`src/rtl/avg_unpooling.sv`:
```
// avg_unpooling: 2x2 nearest-neighbour unpooling of a raster pixel stream.
// Each pooled pixel is written into the output twice on an even output row and
// stored in a one-row line buffer. The odd row that follows replays the line buffer.
// Ports:
//   clk, rst_n (async active-low)
//   in_valid/in_ready/in_data      pooled pixel input, raster order
//   out_valid/out_ready/out_data   upsampled pixel output, raster order
//   out_sof, out_eol               first pixel of frame, last pixel of row
//   frame_done                     pulse the cycle after the last pixel of a frame is taken
// Optional: define AVG_UNPOOL_ZERO_FILL_EN for sparse unpooling. In that mode only the
//   top-left pixel of each 2x2 block carries data and the other three are 0.
module avg_unpooling #(
  parameter int DATA_W   = 8,
  parameter int OUT_COLS = 28,
  parameter int OUT_ROWS = 28
) (
  input  logic              clk,
  input  logic              rst_n,
  input  logic              in_valid,
  output logic              in_ready,
  input  logic [DATA_W-1:0] in_data,
  output logic              out_valid,
  input  logic              out_ready,
  output logic [DATA_W-1:0] out_data,
  output logic              out_sof,
  output logic              out_eol,
  output logic              frame_done
);
  localparam int HALF = OUT_COLS / 2;
  localparam int CW   = $clog2(OUT_COLS);
  localparam int RW   = $clog2(OUT_ROWS);
  localparam int HW   = HALF > 1 ? $clog2(HALF) : 1;
  typedef enum logic {FILL, REPLAY} state_e;
  state_e            state_q, state_d;
  logic [CW-1:0]     col_q, col_d;
  logic [RW-1:0]     row_q, row_d;
  logic              out_valid_q, out_valid_d;
  logic [DATA_W-1:0] out_data_q, out_data_d;
  logic              out_sof_q, out_sof_d;
  logic              out_eol_q, out_eol_d;
  logic              out_last_q, out_last_d;
  logic              frame_done_q, frame_done_d;
  logic [DATA_W-1:0] lb_q [HALF];
  logic [HW-1:0]     lb_idx;
  logic              fire, can_load, need_in, load, col_last, row_last;
  logic [DATA_W-1:0] load_data;
  // col_q/row_q give the position of the next pixel to be loaded into the output register.
  assign lb_idx   = HW'(col_q >> 1);
  assign fire     = out_valid_q && out_ready;
  assign can_load = !out_valid_q || fire;
  assign need_in  = state_q == FILL && !col_q[0];
  assign in_ready = can_load && need_in;
  assign load     = can_load && (!need_in || in_valid);
  assign col_last = col_q == CW'(OUT_COLS - 1);
  assign row_last = row_q == RW'(OUT_ROWS - 1);
`ifdef AVG_UNPOOL_ZERO_FILL_EN
  assign load_data = need_in ? in_data : '0;
`else
  // The duplicate pixel on a fill row is still held in the output register.
  assign load_data = need_in ? in_data : (state_q == FILL ? out_data_q : lb_q[lb_idx]);
`endif
  always_comb begin
    out_valid_d  = can_load ? load : out_valid_q;
    out_data_d   = load ? load_data : out_data_q;
    out_sof_d    = load ? (col_q == '0 && row_q == '0) : out_sof_q;
    out_eol_d    = load ? col_last : out_eol_q;
    out_last_d   = load ? (col_last && row_last) : out_last_q;
    frame_done_d = fire && out_last_q;
    col_d        = load ? (col_last ? '0 : col_q + 1'b1) : col_q;
    row_d        = (load && col_last) ? (row_last ? '0 : row_q + 1'b1) : row_q;
    state_d      = (load && col_last) ? (state_q == FILL ? REPLAY : FILL) : state_q;
  end
  always_ff @(posedge clk or negedge rst_n) begin
    if (!rst_n) begin
      state_q      <= FILL;
      col_q        <= '0;
      row_q        <= '0;
      out_valid_q  <= 1'b0;
      out_data_q   <= '0;
      out_sof_q    <= 1'b0;
      out_eol_q    <= 1'b0;
      out_last_q   <= 1'b0;
      frame_done_q <= 1'b0;
    end else begin
      state_q      <= state_d;
      col_q        <= col_d;
      row_q        <= row_d;
      out_valid_q  <= out_valid_d;
      out_data_q   <= out_data_d;
      out_sof_q    <= out_sof_d;
      out_eol_q    <= out_eol_d;
      out_last_q   <= out_last_d;
      frame_done_q <= frame_done_d;
    end
  end
  always_ff @(posedge clk) begin
    if (in_valid && in_ready) lb_q[lb_idx] <= in_data;
  end
  assign out_valid  = out_valid_q;
  assign out_data   = out_data_q;
  assign out_sof    = out_sof_q;
  assign out_eol    = out_eol_q;
  assign frame_done = frame_done_q;
endmodule

```
`config.mk`:
```
export PLATFORM = asap7
export DESIGN_NAME = avg_unpooling
export DESIGN_NICKNAME = d
export VERILOG_FILES = /design/src/rtl/avg_unpooling.sv
export SDC_FILE = /design/constraint.sdc
export NUM_CORES = 1
export LEC_CHECK = 0
export ABC_AREA = 1
export BUFFER_PORTS_ARGS = -buffer_cell BUFx2_ASAP7_75t_R
export CAP_MARGIN = 20
export CORE_AREA = 1 1 17.6 17.8
export CORNER = TC
export CTS_CLUSTER_DIAMETER = 10
export DETAILED_ROUTE_END_ITERATION = 10
export DIE_AREA = 0 0 18.6 18.8
export HOLD_SLACK_MARGIN = 2.0
export MAX_ROUTING_LAYER = M5
export PLACE_DENSITY_LB_ADDON = 0.12
export SLEW_MARGIN = 20
export SYNTH_ARGS = -nofsm -noshare
export SYNTH_HDL_FRONTEND = slang
export SYNTH_SLANG_ARGS = --single-unit
```
`constraint.sdc`:
```
# times in ps, capacitances in fF
create_clock -name clk -period 330 [get_ports clk]
set_input_delay 49.5 -clock clk [delete_from_list [all_inputs] [get_ports clk]]
set_output_delay 49.5 -clock clk [all_outputs]
set_load 10 [all_outputs]
```
# --- After elaboration in Yosys (flattened, before gate mapping) ---
# Memories as Yosys holds them, arrays and structs flattened.
# Cells that the tools add are included.
totals:
  mem_count: 1
  output_inout_bits: 13
  input_bits: 12
  word_cells: 40
  mem_bits_rw: 112
  register_bits: 24
classes:
  n_addsub: 2
  bitwise_logic: 1
  mux: 7
  n_reduce_logical: 18
  eq_ne: 2
memory_table:
  columns: ["name", "words", "word_bits", "read_ports", "rd_clocked_by_memory_dff", "write_ports", "line", "rtl"]
  rows:
  - ["lb_q", 14, 8, 1, 0, 1, "43", "logic [DATA_W-1:0] lb_q [HALF];"]
ops:
  columns: ["op", "n"]
  rows:
  - ["8-bit two-way mux", 2]
  - ["5-bit by 1-bit adder with 5-bit output, second input constant", 2]
  - ["5-bit == test, second input constant", 2]
  - ["5-bit zero test", 2]
  - ["5-bit two-way mux", 2]
  - ["1-bit logical AND", 9]
  - ["1-bit zero test", 3]
  - ["1-bit two-way mux", 3]
  - ["1-bit logical OR", 2]
  - ["2-bit AND reduction", 1]
  - ["2-bit nonzero test", 1]
  - ["1-bit NOT", 1]

# --- Longest topological paths before layout ---
# Gate-level depths: netlist (run 1).
logic_depth:
  depth_word: 6
  depth_mapped: 9
  depth_no_buf: 8

# --- Least setup slack after synthesis (run 1) ---
# Ideal clock, no wire load.
synth_timing:
  path_type: "register -> register"
  start: "register col_q[0]"
  end: "memory lb_q[7][0]"
  setup_ps: 21.2
  stages_incl_launch_ff: 8
  t_required_ps: 308.8
  setup_slack_ps: 45.7
  arrival_time_ps: 263.0
  path_buffers: 1
  path_cell_list: "DFFASRHQNx1 > NAND2x2 > NOR2x2 > AND2x4 > NAND2x2 > NOR2x2 > BUFx6f > OAI21x1"
synth_between:
  elab_chain_len: 6
synth_rtl:
  columns: ["element", "line", "rtl"]
  rows:
  - ["start, declared", "35", "logic [CW-1:0] col_q, col_d;"]
  - ["start signal, assigned", "86", "col_q <= col_d;"]
  - ["1-bit zero test", "51", "assign need_in = state_q == FILL && !col_q[0];"]
  - ["1-bit logical AND", "51", null]
  - ["1-bit logical AND", "52", "assign in_ready = can_load && need_in;"]
  - ["via in_ready", "20", "output logic in_ready,"]
  - ["1-bit logical AND", "97", "if (in_valid && in_ready) lb_q[lb_idx] <= in_data;"]
  - ["1-bit two-way mux", "97", null]
  - ["1-bit two-way mux (implied by the code)", "97", null]
  - ["end, declared", "43", null]
# The timed path passes the listed nets, and every way through them passes these cells.

# --- Final worst setup path (run 1) ---
layout_timing:
  start: "register col_q[1]"
  end: "memory lb_q[10][4]"
# No word-level cell before the write port.

==> results.rst, run 1 <==
.. list-table::
   :header-rows: 1

   * - Metric
     - Value
   * - Most frequent standard cell in the layout excluding fill and tap cells
     - NAND2x1
   * - Area growth from synthesis to layout
     - 8.509%
   * - Top flip-flop cell by instance count after synthesis
     - DFFHQNx1
   * - Flop and latch count out of synthesis
     - 136
   * - Cell type with the highest aggregate area in the netlist
     - DFFHQNx1
   * - Layout cell share with drive strength beyond 1
     - 0.1807
   * - M3 routed WL
     - 1.008 mm
   * - Worst-path clk slew
     - 16 ps
   * - Tcrit/Tclk final
     - 0.9400
   * - Post-route DRC
     - 0
   * - Top-level I/O count
     - 25
   * - Total of warnings raised by yosys
     - 1
   * - Endpoint type of the worst setup path
     - flop
   * - Run status
     - completed
   * - Worst-Skew Late Latency
     - 86 ps
   * - Number of instances in the synthesized netlist
     - 834
   * - Clock network power share
     - 0.198
   * - Total grt overflow
     - 0
   * - Port bufs
     - 24
   * - Worst hold margin
     - 10.44 ps
   * - Post-Synthesis Cell Area
     - 108.0 sq um
   * - Combinational cell fraction of total power
     - 0.433
   * - RSZ-0062 raised after global routing
     - no
   * - Maximum clock skew at final layout
     - 6.188 ps
   * - Data arrival at the endpoint of the critical path
     - 385 ps
   * - Final setup violation count
     - 0
   * - Synth Area per Inst
     - 0.1294 sq um
   * - Overall die height
     - 18.80 microns
   * - Sequential share of the synthesized area
     - 0.3868
   * - H-Tree Level Count
     - 4
   * - Clock sinks
     - 136
   * - Placed cell area
     - 110.0 sq um
   * - Switching share of power
     - 0.4032
   * - GRT Total Usage
     - 0.09772
   * - Routed wl M4
     - 102 microns
   * - Rows
     - 61
   * - Via count
     - 6440
   * - Critical setup path kind
     - flop to flop
   * - Crit start category
     - flop
   * - Wirelength per Cell
     - 2.055 microns
   * - Last weighted congestion value of the routability-driven placer
     - 0.6071
   * - Core Footprint
     - 272.2 sq um
   * - Final wirelength
     - 2.059 mm
   * - Maximum number of pins on one net before global-route repair
     - 72
   * - Number of global-route vias before repair
     - 6023
   * - Top-area cell type share of the netlist area
     - 0.3025
   * - Reported max-cap violation count
     - 0
   * - Antenna diodes
     - 0
   * - Routed length on M2
     - 920 microns
   * - Post-synthesis cell type count
     - 31
   * - Area of the die
     - 349.7 sq um
   * - Switching power of the nets
     - 1208 uW
   * - Initial Util
     - 0.3967
   * - Slew Limit Headroom
     - 0.6379
   * - Static leakage power
     - 0.09141 uW
   * - Ratio of routed vias to standard cells
     - 6.427
   * - Number of optimization iterations in the first detailed-route pass
     - 3
   * - Die X
     - 18.60 microns
   * - Maximum fanout along the worst path
     - 27
   * - Final Slew Violations
     - 0
   * - Kind of path behind the tightest hold check
     - input pin to asynchronous set/reset pin
   * - Cell area power density
     - 25570 mW/mm^2
   * - Slew @ Worst Pin
     - 115.9 ps
   * - Placed wire-length estimate
     - 1.491 mm
   * - Synth async-reset ratio
     - 0.1765
   * - Longest Clk Path Bufs
     - 2
   * - First-pass GRT wire length
     - 3.226 mm
   * - Peak Freq
     - 3.224 GHz
   * - Setup_tns
     - 0 ps
   * - Cell Int Power
     - 1787 uW
   * - Final Hold Viols
     - 0
   * - Fin area
     - 117.1 sq um
   * - Highest ir drop seen on vdd
     - 11.09 mV
   * - Required time reported for the critical path endpoint
     - 405 ps
   * - Shortest clock period the worst path allows after layout
     - 310.2 ps
   * - Biggest area contributors in the synthesized netlist
     - DFFHQNx1 (30%), NAND2x1 (17%), OAI21x1 (16%), DFFASRHQNx1 (8.4%), AOI21x1 (6.5%)
   * - CTS tree
     - done
   * - Clock buffer count from CTS
     - 17
   * - Residual antenna-violating net count after detailed routing
     - 0
   * - Initial detailed-routing violation count
     - 75
   * - Final net count
     - 879
   * - Cell at the root of the clock tree
     - BUFx4
   * - Most frequent cells in the layout
     - NAND2x1 (206), OAI21x1 (145), DFFHQNx1 (112)
   * - Post-CTS setup buffers
     - 0
   * - Sequential share of power
     - 0.369
==> final cells by class <==
cell class                      instances  area (sq um)
Clock buffer                           24         5.599
Clock inverter                          8         1.166
Fill cell                            1373         155.0
Inverter                               99         4.491
Multi-Input combinational cell        547         55.86
Sequential cell                       136         41.76
Tap cell                              122         3.558
Tie cell                               24         1.050
Timing Repair Buffer                   42         3.660
==> state kept, by name, indices dropped and copies added (netlist names), 5 cells and up <==
name / cells
lb_q: 112
row_q: 5
out_data: 8
col_q: 5
==> per-layer routing <==
| layer | global-route usage | up-vias | part of all wire |
|---|---|---|---|
| M5 | 0.01508 | 0 | 0.013 |
| M3 | 0.1516 | 173 | 0.49 |
| M1 | - | 2644 | - |
| M4 | 0.01894 | 26 | 0.050 |
| M2 | 0.1794 | 3597 | 0.45 |
| M7 | - | - | 0 |
| M6 | - | 0 | 0 |
==> cells by family (layout without fill, tap and decap cells) <==
family / after synthesis / after routing / share of synthesized area
and+or+nand+nor: 320 / 320 / 0.2734
AOI/OAI and AO/OA: 221 / 221 / 0.2351
buffers and inverters: 150 / 173 / 0.09535
DFF: 136 / 136 / 0.3868
xor gates and xnor gates: 6 / 6 / 0.008914
other: 1 / 24 / 0.0004052
==> critical path, stage by stage, from the launching register on <==
cell and delay (ps):
DFFASRHQNx1 91, INVx4 18, BUFx6f 37, NOR2x1 25, NAND2x2 31, NOR2x2 44, NAND2x1 30, OAI21x1 15
==> what timing repair did <==
action / CTS / global route
hold buffers: 5 / 0
hold endpoints to repair: 26 / 0
gates resized for setup: 0 / 0
==> Yosys cell counts (6+ instances only) <==
| cell type | count |
|---|---|
| AND2x2 | 13 |
| AO21x1 | 14 |
| AOI21x1 | 60 |
| BUFx2 | 26 |
| BUFx6f | 16 |
| DFFASRHQNx1 | 24 |
| DFFHQNx1 | 112 |
| INVx1 | 91 |
| INVx2 | 6 |
| NAND2x1 | 206 |
| NOR2x1 | 33 |
| NOR2x2 | 17 |
| OAI21x1 | 145 |
| OR2x2 | 32 |
| XOR2x2 | 6 |
==> final timing paths <==
kind | startpoint | endpoint | slack (ps) | cells past startpoint
max reg2reg | col_q[1]$_DFFE_PN0P_ | lb_q[10][4]$_DFFE_PP_ | 20 | 7
max in group asynchronous | rst_n | out_data[4]$_DFFE_PN0P_ | 284 | 3
min reg2reg | lb_q[9][3]$_DFFE_PP_ | lb_q[9][3]$_DFFE_PP_ | 51 | 1
min in group clk | in_valid | out_valid$_DFFE_PN0P_ | 14 | 4
max | col_q[1]$_DFFE_PN0P_ | lb_q[10][4]$_DFFE_PP_ | 20 | 7
min | rst_n | row_q[3]$_DFFE_PN0P_ | 10 | 3
==> per-stage QoR <==
step | std cells | worst slack (ps) | total power [uW] | util
2_1_floorplan | 857 | 45.72 | 2266 | -
3_5_place_dp | 965 | 24.74 | 2435 | 0.4042
3_3_place_gp | 965 | 26.32 | 2427 | 0.4042
4_1_cts | 1002 | 16.64 | 3021 | 0.4304
5_1_grt | 1002 | 6.883 | 3110 | 0.4304
6_report | 1002 | 19.79 | 2995 | 0.4304
==> power groups by stage <==
stage               sequential [uW]  clock (uW)  combinational (uW)
floorplan                      1090           0                1170
global placement               1120           0                1310
detailed placement             1120           0                1310
CTS                            1110         599                1310
global route                   1120         614                1370
finish                         1100         593                1300
Note: power is estimated with default switching activity, not from simulation.
==> run 2, diff against run 1 <==
--- a/config.mk
+++ b/config.mk
@@ -6,16 +6,17 @@
 export NUM_CORES = 1
 export LEC_CHECK = 0
 export ABC_AREA = 1
-export BUFFER_PORTS_ARGS = -buffer_cell BUFx2_ASAP7_75t_R
-export CAP_MARGIN = 20
+export CAP_MARGIN = 30
 export CORE_AREA = 1 1 17.6 17.8
 export CORNER = TC
 export CTS_CLUSTER_DIAMETER = 10
 export DETAILED_ROUTE_END_ITERATION = 10
 export DIE_AREA = 0 0 18.6 18.8
+export DONT_BUFFER_PORTS = 1
 export HOLD_SLACK_MARGIN = 2.0
 export MAX_ROUTING_LAYER = M5
 export PLACE_DENSITY_LB_ADDON = 0.12
+export RECOVER_POWER = 25
 export SLEW_MARGIN = 20
 export SYNTH_ARGS = -nofsm -noshare
 export SYNTH_HDL_FRONTEND = slang
==> results.rst, run 2 (synthesis results as in run 1) <==
.. list-table::
   :header-rows: 1

   * - Metric
     - Value
   * - Run status
     - completed
   * - Crit start category
     - flop
   * - Clock network power share
     - 0.170 (-0.028)
   * - Total grt overflow
     - 0 (unchanged)
   * - Worst-Skew Late Latency
     - 84 ps (about the same)
   * - Data arrival at the endpoint of the critical path
     - 377 ps (-8 ps)
   * - Clock buffer count from CTS
     - 17 (unchanged)
   * - Flip-flop count of the largest register after layout
     - 112 (unchanged)
   * - Cell family with most CP delay
     - simple AND/OR/NAND/NOR gates
   * - Residual antenna-violating net count after detailed routing
     - 0 (unchanged)
   * - Ratio of routed vias to standard cells
     - 6.425 (about the same)
   * - Port bufs
     - 0 (-100%)
   * - Combinational cell fraction of total power
     - 0.450 (+0.017)
   * - Cells traversed along the worst timing path
     - NOR2x1 > INVx1 > NOR2x1 > AND2x2 > BUFx3 > AND3x1 > AO21x1
   * - Worst-path clk slew
     - 17 ps (about the same)
   * - Cell area power density
     - 25160 mW/mm^2 (-1.6%)
   * - Slowest cell on crit path
     - DFFASRHQNx1
   * - Final net count
     - 870 (-1.0%)
   * - Reported max-cap violation count
     - 0 (unchanged)
   * - Area of the die
     - 349.7 sq um (unchanged)
   * - Last weighted congestion value of the routability-driven placer
     - 0.6240 (+2.8%)
   * - Clock sinks
     - 136 (unchanged)
   * - Antenna diodes
     - 0 (unchanged)
   * - Highest ir drop seen on vdd
     - 8.831 mV (-20%)
   * - Wirelength per Cell
     - 2.099 microns (+2.1%)
   * - Overall die height
     - 18.80 microns (unchanged)
   * - Cell Int Power
     - 1696 uW (-5.1%)
   * - Slew @ Worst Pin
     - 118.7 ps (+2.808 ps)
   * - First-pass GRT wire length
     - 3.294 mm (+2.1%)
   * - Final Slew Violations
     - 0 (unchanged)
   * - RSZ-0062 raised after global routing
     - no
   * - Placed wire-length estimate
     - 1.518 mm (+1.8%)
   * - Shortest clock period the worst path allows after layout
     - 312.7 ps (+2.464 ps)
   * - Longest Clk Path Bufs
     - 2 (unchanged)
   * - Number of optimization iterations in the first detailed-route pass
     - 3 (unchanged)
   * - Critical setup path kind
     - flop to flop
   * - Most prevalent standard cell on the critical path
     - NOR2x1
   * - Final wirelength
     - 2.082 mm (+1.1%)
   * - Layout cell share with drive strength beyond 1
     - 0.1667 (-0.01402)
   * - Filler cell count
     - 1412 (+2.8%)
   * - Die X
     - 18.60 microns (unchanged)
   * - Via count
     - 6374 (-1.0%)
   * - Maximum fanout along the worst path
     - 9 (-67%)
   * - Required time reported for the critical path endpoint
     - 394 ps (-11 ps)
   * - Sequential share of power
     - 0.380 (+0.011)
   * - Cell at the root of the clock tree
     - BUFx4
   * - Static leakage power
     - 0.08870 uW (-3.0%)
   * - Initial Util
     - 0.3967 (unchanged)
   * - Most frequent standard cell in the layout excluding fill and tap cells
     - NAND2x1
   * - Crit path buf inv count
     - 2 (unchanged)
   * - CTS tree
     - done
   * - Area used by multi-input combinational logic
     - 55.68 sq um (-0.31%)
   * - Switching power of the nets
     - 1193 uW (-1.2%)
   * - Most frequent cells in the layout
     - NAND2x1 (207), OAI21x1 (145), DFFHQNx1 (112)
   * - Endpoint type of the worst setup path
     - flop
   * - Rows
     - 61 (unchanged)
   * - GRT Total Usage
     - 0.09970 (+0.001985)
   * - Maximum clock skew at final layout
     - 5.755 ps (-0.4337 ps)
   * - Peak Freq
     - 3.198 GHz (-0.79%)
   * - Largest Register
     - lb_q
   * - Initial detailed-routing violation count
     - 110 (+47%)
   * - Post-route DRC
     - 0 (unchanged)
   * - Switching share of power
     - 0.4129 (+0.009629)
   * - H-Tree Level Count
     - 4 (unchanged)
   * - Area growth from synthesis to layout
     - 6.375%
   * - Slew Limit Headroom
     - 0.6291 (-0.008774)
   * - Top-level I/O count
     - 25 (unchanged)
   * - Core Footprint
     - 272.2 sq um (unchanged)
   * - Kind of path behind the tightest hold check
     - input pin to asynchronous set/reset pin
   * - Number of global-route vias before repair
     - 6076 (+0.88%)
   * - Final setup violation count
     - 0 (unchanged)
   * - Final Hold Viols
     - 0 (unchanged)
   * - Tcrit/Tclk final
     - 0.9475 (+0.007465)
   * - Slowest cell delay on critical path
     - 89 ps (-2 ps)
   * - Sequential cell area in the final layout
     - 41.76 sq um (unchanged)
   * - Setup_tns
     - 0 ps (unchanged)
   * - Maximum number of pins on one net before global-route repair
     - 58 (-19%)
   * - Power consumption
     - 2889 uW (-3.5%)
[run 2: cell type report]
cell class	instances	area share
inverters	99	0.03898
tie cells	24	0.009142
flip-flops and latches	136	0.3636
multi-input cells	547	0.4849
clock inverters	9	0.006729
repair buffers	33	0.02768
well taps	122	0.03098
clock buffers	22	0.03796
[run 2: per-stage QoR]
step / worst slack, ps / utilization / cell area, sq um / cells / hold slack, ps
floorplan: 45.72 / - / 109.0 / 857 / 28.34
global placement: 22.11 / 0.3989 / 108.5 / 943 / 28.84
detailed placement: 19.69 / 0.3989 / 108.5 / 943 / 28.82
CTS: 11.55 / 0.4220 / 114.8 / 990 / 10.00
global route: 7.353 / 0.4219 / 114.8 / 992 / 8.446
finish: 17.33 / 0.4219 / 114.8 / 992 / 10.49
[run 2: power groups by stage]
stage / Combinational, uW / Clock, uW / Sequential [uW]
after detailed placement: 1280 / 0 / 1130
after global placement: 1280 / 0 / 1120
after global routing: 1370 / 516 / 1120
final: 1300 / 492 / 1100
after CTS: 1300 / 501 / 1110
after floorplan: 1170 / 0 / 1090
[run 2: final timing paths]
| path | start | end | slack (ps) | cells after the start |
|---|---|---|---|---|
| min in group clk | in_valid | out_valid$_DFFE_PN0P_ | 15 | 4 |
| max in group asynchronous | rst_n | out_data[6]$_DFFE_PN0P_ | 280 | 3 |
| min | rst_n | row_q[3]$_DFFE_PN0P_ | 10 | 3 |
| min reg2reg | lb_q[9][1]$_DFFE_PP_ | lb_q[9][1]$_DFFE_PP_ | 51 | 1 |
| max | col_q[4]$_DFFE_PN0P_ | row_q[1]$_DFFE_PN0P_ | 17 | 7 |
| max reg2reg | col_q[4]$_DFFE_PN0P_ | row_q[1]$_DFFE_PN0P_ | 17 | 7 |
[run 2: per-layer routing]
metal  vias to the layer above  GRT usage  routed length, microns
M2                        3551     0.1880                     936
M1                        2625          -                       -
M4                          25    0.01670                     102
M5                           0    0.01556                      29
M3                         173     0.1526                    1012
M6                           0          -                       0
M7                           -          -                       0
[run 2: worst reg2reg max path, stage by stage (launching register included)]
cell and delay [ps]:
DFFASRHQNx1 89, NOR2x1 47, INVx1 31, NOR2x1 25, AND2x2 28, BUFx3 27
AND3x1 30, AO21x1 16
[run 2: repair_timing]
item,4_1_cts,5_1_grt
setup buffers,0,2
setup endpoints to repair,0,7
endpoints found under the hold margin,147,0
gates resized for setup,0,0
hold buffers,16,0
==> run 3, diff against run 2 <==
--- a/config.mk
+++ b/config.mk
@@ -7,11 +7,12 @@
 export LEC_CHECK = 0
 export ABC_AREA = 1
 export CAP_MARGIN = 30
-export CORE_AREA = 1 1 17.6 17.8
+export CORE_AREA = 1 1 15.8 16
 export CORNER = TC
+export CTS_BUF_LIST = BUFx8_ASAP7_75t_R
 export CTS_CLUSTER_DIAMETER = 10
 export DETAILED_ROUTE_END_ITERATION = 10
-export DIE_AREA = 0 0 18.6 18.8
+export DIE_AREA = 0 0 16.8 17
 export DONT_BUFFER_PORTS = 1
 export HOLD_SLACK_MARGIN = 2.0
 export MAX_ROUTING_LAYER = M5
@@ -21,3 +22,4 @@
 export SYNTH_ARGS = -nofsm -noshare
 export SYNTH_HDL_FRONTEND = slang
 export SYNTH_SLANG_ARGS = --single-unit
+export TNS_END_PERCENT = 5
==> results.rst, run 3 (synthesis results as in run 1) <==
.. list-table::
   :header-rows: 1

   * - Metric
     - Value
   * - Run status
     - completed
   * - Required time reported for the critical path endpoint
     - 376 ps (-18 ps)
   * - Total grt overflow
     - 0 (unchanged)
   * - Critical setup path kind
     - flop to flop
   * - Initial Util
     - 0.4931 (+0.09645)
   * - Number of optimization iterations in the first detailed-route pass
     - 4 (+1)
   * - Combinational cell fraction of total power
     - 0.457 (+0.007)
   * - Largest Register
     - lb_q
   * - Initial detailed-routing violation count
     - 92 (-16%)
   * - Post-CTS setup buffers
     - 0 (unchanged)
   * - Post-cts resize count
     - 0 (unchanged)
   * - Clock sinks
     - 136 (unchanged)
   * - Setup WS pre-CTS
     - 33.30 ps (+13.61 ps)
   * - Slew Limit Headroom
     - 0.5523 (-0.07678)
   * - Via count
     - 6404 (+0.47%)
   * - Switching share of power
     - 0.4276 (+0.01474)
   * - Post-route DRC
     - 0 (unchanged)
   * - Cells traversed along the worst timing path
     - BUFx10 > OR2x2 > AOI21x1 > OAI21x1 > NAND2x1 > NOR2x1 > OAI21x1
   * - Worst setup slack after layout
     - 17.22 ps (-0.1047 ps)
   * - Number of global-route vias before repair
     - 5975 (-1.7%)
   * - Final Slew Violations
     - 0 (unchanged)
   * - Final net count
     - 864 (-0.69%)
   * - Top-level I/O count
     - 25 (unchanged)
   * - H-Tree Level Count
     - 4 (unchanged)
   * - Residual antenna-violating net count after detailed routing
     - 0 (unchanged)
   * - RSZ-0062 raised after global routing
     - no
   * - Switching power of the nets
     - 1187 uW (-0.51%)
   * - Cell area power density
     - 24600 mW/mm^2 (-2.2%)
   * - Cell Int Power
     - 1589 uW (-6.3%)
   * - Antenna diodes
     - 0 (unchanged)
   * - Longest Clk Path Bufs
     - 2 (unchanged)
   * - Clock buffer count from CTS
     - 17 (unchanged)
   * - Wirelength per Cell
     - 2.029 microns (-3.3%)
   * - Ratio of routed vias to standard cells
     - 6.568 (+2.2%)
   * - Area of the die
     - 285.6 sq um (-18%)
   * - Shortest clock period the worst path allows after layout
     - 312.8 ps (+0.1047 ps)
   * - Crit start category
     - flop
   * - Endpoint type of the worst setup path
     - flop
   * - Flip-flop count of the largest register after layout
     - 112 (unchanged)
   * - Kind of path behind the tightest hold check
     - input pin to asynchronous set/reset pin
   * - Final wirelength
     - 1.978 mm (-5.0%)
   * - Placed wire-length estimate
     - 1.424 mm (-6.2%)
   * - Die X
     - 16.80 microns (-9.7%)
   * - Last weighted congestion value of the routability-driven placer
     - 0.6272 (+0.51%)
   * - First-pass GRT wire length
     - 3.142 mm (-4.6%)
   * - Peak Freq
     - 3.197 GHz (about the same)
   * - Cell at the root of the clock tree
     - BUFx8
   * - Maximum clock skew at final layout
     - 8.025 ps (+2.270 ps)
   * - Setup_tns
     - 0 ps (unchanged)
   * - Reported max-cap violation count
     - 0 (unchanged)
   * - Core Footprint
     - 218.9 sq um (-20%)
   * - Filler cell count
     - 1189 (-16%)
   * - Final setup violation count
     - 0 (unchanged)
   * - Highest ir drop seen on vdd
     - 6.430 mV (-27%)
   * - Maximum number of pins on one net before global-route repair
     - 60 (+3.4%)
   * - Worst-Skew Late Latency
     - 68 ps (-16 ps)
   * - Rows
     - 55 (-9.8%)
   * - Layout cell share with drive strength beyond 1
     - 0.1618 (-0.004817)
   * - M3 routed WL
     - 993 microns (-1.9%)
   * - Port bufs
     - 0 (unchanged)
   * - Overall die height
     - 17 microns (-9.6%)
   * - Data arrival at the endpoint of the critical path
     - 359 ps (-18 ps)
   * - CTS tree
     - done
   * - Routed wl M4
     - 114 microns (+12%)
   * - Sequential share of power
     - 0.397 (+0.017)
   * - Most frequent standard cell in the layout excluding fill and tap cells
     - NAND2x1
   * - GRT Total Usage
     - 0.1156 (+0.01588)
   * - Clock network power share
     - 0.146 (-0.024)
   * - Most frequent cells in the layout
     - NAND2x1 (207), OAI21x1 (145), DFFHQNx1 (112)
   * - Slew @ Worst Pin
     - 143.3 ps (+24.57 ps)
   * - Slowest cell on crit path
     - DFFASRHQNx1
   * - Worst-path clk slew
     - 18 ps (about the same)
   * - Final Hold Viols
     - 0 (unchanged)
   * - Maximum fanout along the worst path
     - 59 (+50)
   * - Number of placed instances with taps included
     - 930 (-1.4%)
   * - Area growth from synthesis to layout
     - 4.511%
   * - Routed length on M2
     - 847 microns (-9.5%)
   * - Static leakage power
     - 0.08578 uW (-3.3%)
   * - Final Non-Filler Cells
     - 975 (-1.7%)
   * - Tcrit/Tclk final
     - 0.9478 (about the same)
   * - Most prevalent standard cell on the critical path
     - OAI21x1
   * - Slowest cell delay on critical path
     - 87 ps (-2 ps)
[run 3: cell count changes in the layout (fill, tap and decap cells not counted), sizes merged]
| cell | previous run | this run |
|---|---|---|
| BUF | 55 | 44 |
| INV | 108 | 114 |
[run 3: layer usage]
metal / global-route usage / part of all wire
M7: - / 0
M6: - / 0
M5: 0.01600 / 0.012
M4: 0.02392 / 0.058
M3: 0.1807 / 0.50
M2: 0.2102 / 0.43
[run 3: what timing repair did]
action,in CTS,in global routing
endpoints found under the setup margin,0,0
hold endpoints to repair,146,0
hold buffers,13,0
[run 3: layout make-up]
class | count | area (sq um) | share of cell area
Multi-Input combinational cell | 547 | 55.68 | 0.4935
Sequential cell | 136 | 41.76 | 0.3701
Inverter | 99 | 4.476 | 0.03967
Tap cell | 110 | 3.208 | 0.02843
Clock buffer | 17 | 2.974 | 0.02636
Timing Repair Buffer | 27 | 2.391 | 0.02119
Clock inverter | 15 | 1.283 | 0.01137
Tie cell | 24 | 1.050 | 0.009305
[run 3: stage by stage]
step	hold slack, ps	utilization	power, uW	area, sq um
finish	11.64	0.5154	2775	112.8
CTS	8.843	0.5163	2801	113.0
global placement	28.78	0.4925	2375	107.8
detailed placement	28.81	0.4925	2391	107.8
global route	11.75	0.5154	2884	112.8
floorplan	28.34	-	2266	109.0
[run 3: worst max-delay path, delay by kind of cell, from the launching register on]
family                 cells  cell delay (ps)
AND/OR/NAND/NOR            3               81
flip-flops                 1               87
AO/OA/AOI/OAI              3               42
buffers and inverters      1               44
[run 3: final timing paths]
path / start / end / slack, ps / depth (start not counted)
max: col_q[1]$_DFFE_PN0P_ / out_data[5]$_DFFE_PN0P_ / 17 / 7
max in group asynchronous: rst_n / out_data[1]$_DFFE_PN0P_ / 285 / 2
max reg2reg: col_q[1]$_DFFE_PN0P_ / out_data[5]$_DFFE_PN0P_ / 17 / 7
min: rst_n / row_q[2]$_DFFE_PN0P_ / 12 / 2
min reg2reg: lb_q[9][1]$_DFFE_PP_ / lb_q[9][1]$_DFFE_PP_ / 51 / 1
min in group clk: in_valid / out_valid$_DFFE_PN0P_ / 15 / 3
[run 3: power groups by stage]
stage / Sequential [uW] / Clock (uW) / Combinational [uW]
after global placement: 1120 / 0 / 1250
after global routing: 1120 / 426 / 1340
after floorplan: 1090 / 0 / 1170
after CTS: 1110 / 411 / 1280
final: 1100 / 404 / 1270
after detailed placement: 1130 / 0 / 1270
